==> config.mk <==
export PLATFORM = ihp-sg13g2
export DESIGN_NAME = dcache_plru
export DESIGN_NICKNAME = d
export VERILOG_FILES = /design/src/rtl/dcache_plru.sv
export SDC_FILE = /design/constraint.sdc
export NUM_CORES = 2
export LEC_CHECK = 0
export BUFFER_PORTS_ARGS = -buffer_cell sg13g2_buf_2
export CAP_MARGIN = 0
export CORE_ASPECT_RATIO = 0.8
export CORE_UTILIZATION = 48
export CTS_CLUSTER_SIZE = 5
export DETAILED_ROUTE_END_ITERATION = 8
export PLACE_DENSITY_LB_ADDON = 0.12
export SYNTH_ARGS = -nofsm -noshare
export SYNTH_HDL_FRONTEND = slang
export SYNTH_SLANG_ARGS = --single-unit
==> constraint.sdc <==
create_clock -name clk_i -period 3.9 [get_ports clk_i]
set_clock_uncertainty 0.2 [all_clocks]
set_input_delay 0.39 -clock clk_i [delete_from_list [all_inputs] [get_ports clk_i]]
set_output_delay 0.39 -clock clk_i [all_outputs]
set_load 0.02 [all_outputs]
==> src/rtl/dcache_plru.sv <==
// Tree pseudo-LRU replacement state for a set-associative data cache, with flush sweep.
// Optional build macro DCACHE_PLRU_LOCK_EN adds lock_mask_i to steer victims away from locked ways.
module dcache_plru #(
    parameter int WAYS    = 4,
    parameter int WAY_SEL = 2,
    parameter int SET_SEL = 7
) (
    input  logic               clk_i,
    input  logic               rst_i,
    input  logic               flush_i,
    output logic               busy_o,
    input  logic               rd_hit_vld_i,
    input  logic [WAY_SEL-1:0] rd_hit_way_i,
    input  logic [SET_SEL-1:0] rd_hit_set_i,
    input  logic               wr_hit_vld_i,
    input  logic [WAY_SEL-1:0] wr_hit_way_i,
    input  logic [SET_SEL-1:0] wr_hit_set_i,
    input  logic               rpl_req_i,
    input  logic [SET_SEL-1:0] rpl_set_i,
`ifdef DCACHE_PLRU_LOCK_EN
    input  logic [WAYS-1:0]    lock_mask_i,
`endif
    output logic               rpl_vld_o,
    output logic [WAY_SEL-1:0] rpl_way_o,
    output logic [WAYS-1:0]    rpl_onehot_o
);

    localparam int SETS  = 2 ** SET_SEL;
    localparam int NODES = WAYS - 1;

    typedef enum logic {IDLE, SWEEP} state_e;

    typedef struct packed {
        logic [WAY_SEL-1:0] way;
        logic [WAYS-1:0]    onehot;
    } victim_t;

    state_e             state_q;
    logic [SET_SEL-1:0] cnt_q;
    logic               busy_q;
    logic               rpl_vld_q;
    logic [WAY_SEL-1:0] rpl_way_q;
    logic [WAYS-1:0]    rpl_onehot_q;
    logic [NODES-1:0]   tree_q [SETS];
    logic [NODES-1:0]   tree_d [SETS];
    logic [WAYS-1:0]    lock_mask;
    victim_t            victim;

`ifdef DCACHE_PLRU_LOCK_EN
    assign lock_mask = lock_mask_i;
`else
    assign lock_mask = '0;
`endif

    // Point every node on way w's root-to-leaf path away from w.
    function automatic logic [NODES-1:0] touch(input logic [NODES-1:0] t,
                                               input logic [WAY_SEL-1:0] w);
        logic [NODES-1:0] r;
        logic             b;
        int               n;
        r = t;
        n = 0;
        for (int l = 0; l < WAY_SEL; l++) begin
            b = w[WAY_SEL-1-l];
            for (int k = 0; k < NODES; k++) begin
                if (k == n) r[k] = ~b;
            end
            n = 2 * n + (b ? 2 : 1);
        end
        return r;
    endfunction

    function automatic victim_t pick(input logic [NODES-1:0] t,
                                     input logic [WAYS-1:0]  lock);
        victim_t v;
        logic    b, lo_lk, hi_lk;
        int      n, base, size, half;
        v    = '0;
        n    = 0;
        base = 0;
        size = WAYS;
        for (int l = 0; l < WAY_SEL; l++) begin
            half  = size / 2;
            lo_lk = 1'b1;
            hi_lk = 1'b1;
            for (int i = 0; i < WAYS; i++) begin
                if (i >= base && i < base + half && !lock[i]) lo_lk = 1'b0;
                if (i >= base + half && i < base + size && !lock[i]) hi_lk = 1'b0;
            end
            b = 1'b0;
            for (int k = 0; k < NODES; k++) begin
                if (k == n) b = t[k];
            end
            // A fully locked subtree is never entered while its sibling still has a free way.
            if (!b && lo_lk) b = 1'b1;
            else if (b && hi_lk) b = 1'b0;
            v.way[WAY_SEL-1-l] = b;
            if (b) base = base + half;
            n    = 2 * n + (b ? 2 : 1);
            size = half;
        end
        v.onehot[v.way] = 1'b1;
        if (&lock) v = '0;
        return v;
    endfunction

    // NOTE: tree_d starts as a full copy of tree_q so every path assigns it, which keeps this block latch-free.
    always_comb begin
        tree_d = tree_q;
        if (state_q == SWEEP) begin
            tree_d[cnt_q] = '0;
        end else if (!flush_i) begin
            // Store is applied after load so it wins on shared path nodes.
            if (rd_hit_vld_i) tree_d[rd_hit_set_i] = touch(tree_d[rd_hit_set_i], rd_hit_way_i);
            if (wr_hit_vld_i) tree_d[wr_hit_set_i] = touch(tree_d[wr_hit_set_i], wr_hit_way_i);
        end
    end

    always_comb victim = pick(tree_q[rpl_set_i], lock_mask);

    // NOTE: the table is built from flops rather than RAM because reset must clear every set at once.
    always_ff @(posedge clk_i or negedge rst_i) begin
        if (!rst_i) begin
            for (int s = 0; s < SETS; s++) tree_q[s] <= '0;
        end else begin
            tree_q <= tree_d;
        end
    end

    // NOTE: all sequential state uses non-blocking assignments so every flop samples pre-edge values.
    always_ff @(posedge clk_i or negedge rst_i) begin
        if (!rst_i) begin
            state_q      <= IDLE;
            cnt_q        <= '0;
            busy_q       <= 1'b0;
            rpl_vld_q    <= 1'b0;
            rpl_way_q    <= '0;
            rpl_onehot_q <= WAYS'(1);
        end else begin
            rpl_vld_q <= 1'b0;
            case (state_q)
                IDLE: begin
                    if (rpl_req_i) begin
                        rpl_vld_q    <= 1'b1;
                        rpl_way_q    <= victim.way;
                        rpl_onehot_q <= victim.onehot;
                    end
                    if (flush_i) begin
                        state_q <= SWEEP;
                        busy_q  <= 1'b1;
                        cnt_q   <= '0;
                    end
                end
                SWEEP: begin
                    cnt_q <= cnt_q + SET_SEL'(1);
                    if (cnt_q == {SET_SEL{1'b1}}) begin
                        state_q <= IDLE;
                        busy_q  <= 1'b0;
                    end
                end
                default: state_q <= IDLE;
            endcase
        end
    end

    assign busy_o       = busy_q;
    assign rpl_vld_o    = rpl_vld_q;
    assign rpl_way_o    = rpl_way_q;
    assign rpl_onehot_o = rpl_onehot_q;

endmodule

==> impl_results.rst <==
.. list-table::
   :header-rows: 1

   * - Metric
     - Value
   * - Routed wire length on Metal3
     - 119000 µm
   * - First-pass GRT wire length
     - 335000 µm
   * - Setup violations, final
     - 7
   * - Failing checks
     - max-fanout violations, negative setup slack
   * - Routability cong.
     - 0.723
   * - DRT Wirelength
     - 243000 µm
   * - Remaining global-route overflow
     - 0
   * - Inserted Diodes
     - 0
   * - Max Clk Rate
     - 0.255 GHz
   * - P per Cell Area
     - 188 mW/mm²
   * - Cell Int Power
     - 9.82 mW
   * - Number of DRC violations after detailed routing
     - 0
   * - Detail Route Metal4 WL
     - 26700 µm
   * - Maximum resistive drop on vdd
     - 26500 µV
   * - Clock tree from TritonCTS
     - built
   * - Post-route setup slack
     - -0.0178 ns
   * - Largest net degree at the start of global routing
     - 17
   * - RR Startpoint
     - tree_q[79]$_DFFE_PN0P_
   * - Root cell of the clock tree
     - buf_16
   * - Setup slack after placement
     - -0.200 ns
   * - Via count normalized by instance count
     - 8.19
   * - Number of buffers on the longest clock path
     - 3
   * - R2R cell count
     - 16
   * - Total cell area at the placement stage
     - 0.0634 mm²
   * - Slew @ Worst Pin
     - 0.829 ns
   * - Data arrival, critical path
     - 3.94 ns
   * - Outcome
     - finished with violations
   * - Placed wire-length estimate
     - 196000 µm
   * - Antenna violations before repair
     - 1
   * - Static leakage
     - 4440 nW
   * - Launching instance or port of the critical path
     - rd_hit_set_i[0]
   * - Class of the worst hold path
     - register to register
   * - Fin. Hold Viols
     - 0
   * - Fin util
     - 0.508
   * - Placed Instances
     - 4807
   * - Layout Area Growth over Synthesis
     - 4.30%
   * - Buffers on Ports
     - 38
   * - FF-to-FF setup slack
     - 0.49 ns
   * - Die outline area
     - 0.163 mm²
   * - Final design area excluding fillers
     - 0.0678 mm²
   * - Die Y
     - 364 µm
   * - RSZ-0062 raised after global routing
     - no
   * - Required time of the critical path
     - 3.92 ns
   * - Non-filler cells, final
     - 4906
   * - Total negative setup slack
     - -0.0589 ns
   * - Total routing resource utilization after global routing
     - 0.187
   * - Reg-to-reg critical path endpoint
     - tree_q[193]$_DFFE_PN0P_
   * - Final Max Tran Viols
     - 0
   * - Number of buffers added by the clock tree synthesis step
     - 97
   * - Switching Share
     - 0.231
   * - PnR Total Power
     - 12.8 mW
   * - TritonCTS Sinks
     - 400
   * - Number of tap instances
     - 0
   * - Number of standard cells after synthesis
     - 4723
   * - CTS H-tree depth
     - 4
   * - Syn. warnings
     - 1
   * - Switching component of the power
     - 2.96 mW
   * - Element type at the critical path end
     - register
   * - Routed via count
     - 40.2k
   * - Proportion of power drawn by flip-flops and latches
     - 0.453
   * - Smallest hold slack
     - 0.0797 ns
   * - Placeable core region
     - 0.134 mm²
   * - # fillers
     - 7878
   * - Syn Area/Cell
     - 13.8 µm²
   * - Number of rows in the core area
     - 86
   * - Wl on Metal2
     - 89600 µm
   * - Number of global-route vias before repair
     - 38.0k
   * - Total iterations of the first detailed-routing run
     - 5
   * - Number of violations of the max-capacitance limit
     - 0
   * - Worst-path clk slew
     - 0.02 ns
   * - Crit path kind
     - input pin to register
   * - Critical path capture point
     - tree_q[193]$_DFFE_PN0P_
   * - Remaining antenna violation count after routing
     - 0
   * - Iteration-0 DRC Markers
     - 4487
   * - Flop and latch count out of synthesis
     - 400
   * - Net count after synthesis
     - 4754
   * - Clock power share
     - 0.408
   * - Rel. slew slack
     - 0.669
   * - Clock insertion delay at the later pin of the skew report
     - 0.36 ns
   * - Minimum period implied by the final worst setup slack
     - 3.92 ns
   * - Fin crit share
     - 1.00
   * - Max-fanout violation count
     - 1
   * - Average detailed-routed wire length per instance
     - 49.5 µm
   * - Final nets
     - 4939
   * - Initial cell density of the core
     - 0.487
   * - Horizontal extent of the die
     - 447 µm
   * - Count of different cell masters after synthesis
     - 39
   * - Sequential share of the synthesized area
     - 0.301
   * - Combinational share of power
     - 0.139
   * - Startpoint types
     - input pin
   * - Highest fanout seen on the critical path
     - 7
   * - Synthesized cell area
     - 0.0651 mm²
   * - Layout cell share with drive strength beyond 1
     - 0.0628
   * - Count of pins on the block boundary
     - 39
-- worst min-delay path by stage --
stage / start / endpoint / slack (ns) / depth (start not counted)
floorplan: tree_q[231]$_DFFE_PN0P_ / tree_q[231]$_DFFE_PN0P_ / 0.07 / 2
global placement: rpl_onehot_o[2]$_DFFE_PN0P_ / rpl_onehot_o[2]$_DFFE_PN0P_ / 0.07 / 2
detailed placement: rpl_onehot_o[2]$_DFFE_PN0P_ / rpl_onehot_o[2]$_DFFE_PN0P_ / 0.08 / 2
CTS: rst_i / busy_o$_DFFE_PN0P_ / 0.0004 / 1
global route: tree_q[84]$_DFFE_PN0P_ / tree_q[84]$_DFFE_PN0P_ / 0.10 / 2
finish: rpl_onehot_o[2]$_DFFE_PN0P_ / rpl_onehot_o[2]$_DFFE_PN0P_ / 0.08 / 2
-- area by class of cell --
| type | count | area [µm²] | area share |
|---|---|---|---|
| clock buffer | 97 | 4400 | 0.0648 |
| inverter | 135 | 744 | 0.0110 |
| multi-input combinational | 3480 | 36500 | 0.538 |
| sequential | 400 | 19600 | 0.289 |
| timing repair buffer | 794 | 6630 | 0.0977 |
-- power groups by stage --
stage | Combinational, mW | Sequential, mW | Clock, mW
2_1_floorplan | 1.07 | 5.78 | 0
3_3_place_gp | 1.71 | 5.83 | 0
3_5_place_dp | 1.71 | 5.83 | 0
4_1_cts | 1.72 | 5.79 | 5.19
5_1_grt | 1.85 | 5.80 | 5.36
6_report | 1.78 | 5.79 | 5.21
-- cells in the final DEF, fill, tap and decap left out, types with 11 or more instances in the layout --
master	netlist	routed
nand4_1	148	148
mux4_1	141	141
a21o_1	26	26
nand2_1	667	667
nor3_1	57	57
inv_1	130	130
a21oi_1	256	256
nand3_1	384	384
mux2_1	110	110
buf_8	58	29
a22oi_1	376	376
or2_1	15	15
nor2_1	382	382
nand2b_1	88	88
nor2b_1	33	33
buf_16	36	97
buf_2	128	123
buf_4	75	21
nor4_1	14	14
and3_1	17	17
nand3b_1	13	13
a221oi_1	45	45
buf_1	411	619
o21ai_1	570	570
and2_1	86	86
dfrbpq_1	400	400
and4_1	11	11
-- critical path, stage by stage --
cell	delay, ns
buf_2	0.12
buf_1	0.16
buf_1	0.18
nand2b_1	0.29
nor2_1	0.52
buf_2	0.29
nand2_1	0.11
mux2_1	0.15
a22oi_1	0.15
nand4_1	0.15
a21oi_1	0.11
o21ai_1	0.08
a221oi_1	0.24
o21ai_1	0.10
o21ai_1	0.25
buf_4	0.24
buf_8	0.12
buf_1	0.17
o21ai_1	0.11
-- layer usage --
metal	share of wire	global-route usage	up-vias
Metal1	-	-	17500
Metal2	0.37	0.374	19100
Metal3	0.49	0.340	3158
Metal4	0.11	0.0249	432
Metal5	0.030	0.0125	-
-- registers in the layout (all words and copies together) (netlist names) --
register,flops
busy_o,1
cnt_q,7
rpl_onehot_o,4
rpl_vld_o,1
rpl_way_o,2
state_q,1
tree_q,384
-- kinds of logic (layout without fill, tap and decap cells) --
family	after synthesis	after routing	synth area share
buffers and inverters	843	1026	0.138
xor gates and xnor gates	4	4	0.000893
AOI/OAI and AO/OA	1276	1276	0.194
and+or+nand+nor	1949	1949	0.253
muxes	251	251	0.113
DFF	400	400	0.301
-- Yosys cell counts --
cell type | number | area (µm²)
or2_1 | 15 | 136
and3_2 | 1 | 12.7
buf_1 | 411 | 2980
xnor2_1 | 4 | 58.1
and3_1 | 17 | 216
nand4_1 | 148 | 1610
buf_4 | 75 | 1090
a22oi_1 | 376 | 4080
nand2b_1 | 88 | 798
a21oi_1 | 256 | 2320
dfrbpq_1 | 400 | 19600
nand3b_1 | 13 | 165
buf_16 | 36 | 1630
inv_2 | 5 | 36.3
mux4_1 | 141 | 5370
a21oi_2 | 3 | 43.5
nor4_2 | 9 | 196
nor2b_1 | 33 | 299
buf_2 | 128 | 1160
inv_1 | 130 | 708
nor3_2 | 3 | 49.0
or3_1 | 2 | 25.4
and4_1 | 11 | 160
nand2_1 | 667 | 4840
or4_1 | 2 | 29.0
o21ai_1 | 570 | 5170
and2_2 | 1 | 10.9
and2_1 | 86 | 780
mux2_1 | 110 | 2000
nor2b_2 | 5 | 63.5
buf_8 | 58 | 1370
nand2_2 | 6 | 65.3
nand3_1 | 384 | 3480
nor2_1 | 382 | 2770
nor3_1 | 57 | 517
a21o_1 | 26 | 330
nor2_2 | 5 | 54.4
nor4_1 | 14 | 152
a221oi_1 | 45 | 653
-- timing repair --
item | 4_1_cts | 5_1_grt
setup endpoints to repair | 0 | 0
hold buffers | 0 | 2
endpoints found under the hold margin | 0 | 2
resized for setup | 0 | 0
setup buffers | 0 | 0
(Power assumes the default switching activity.)
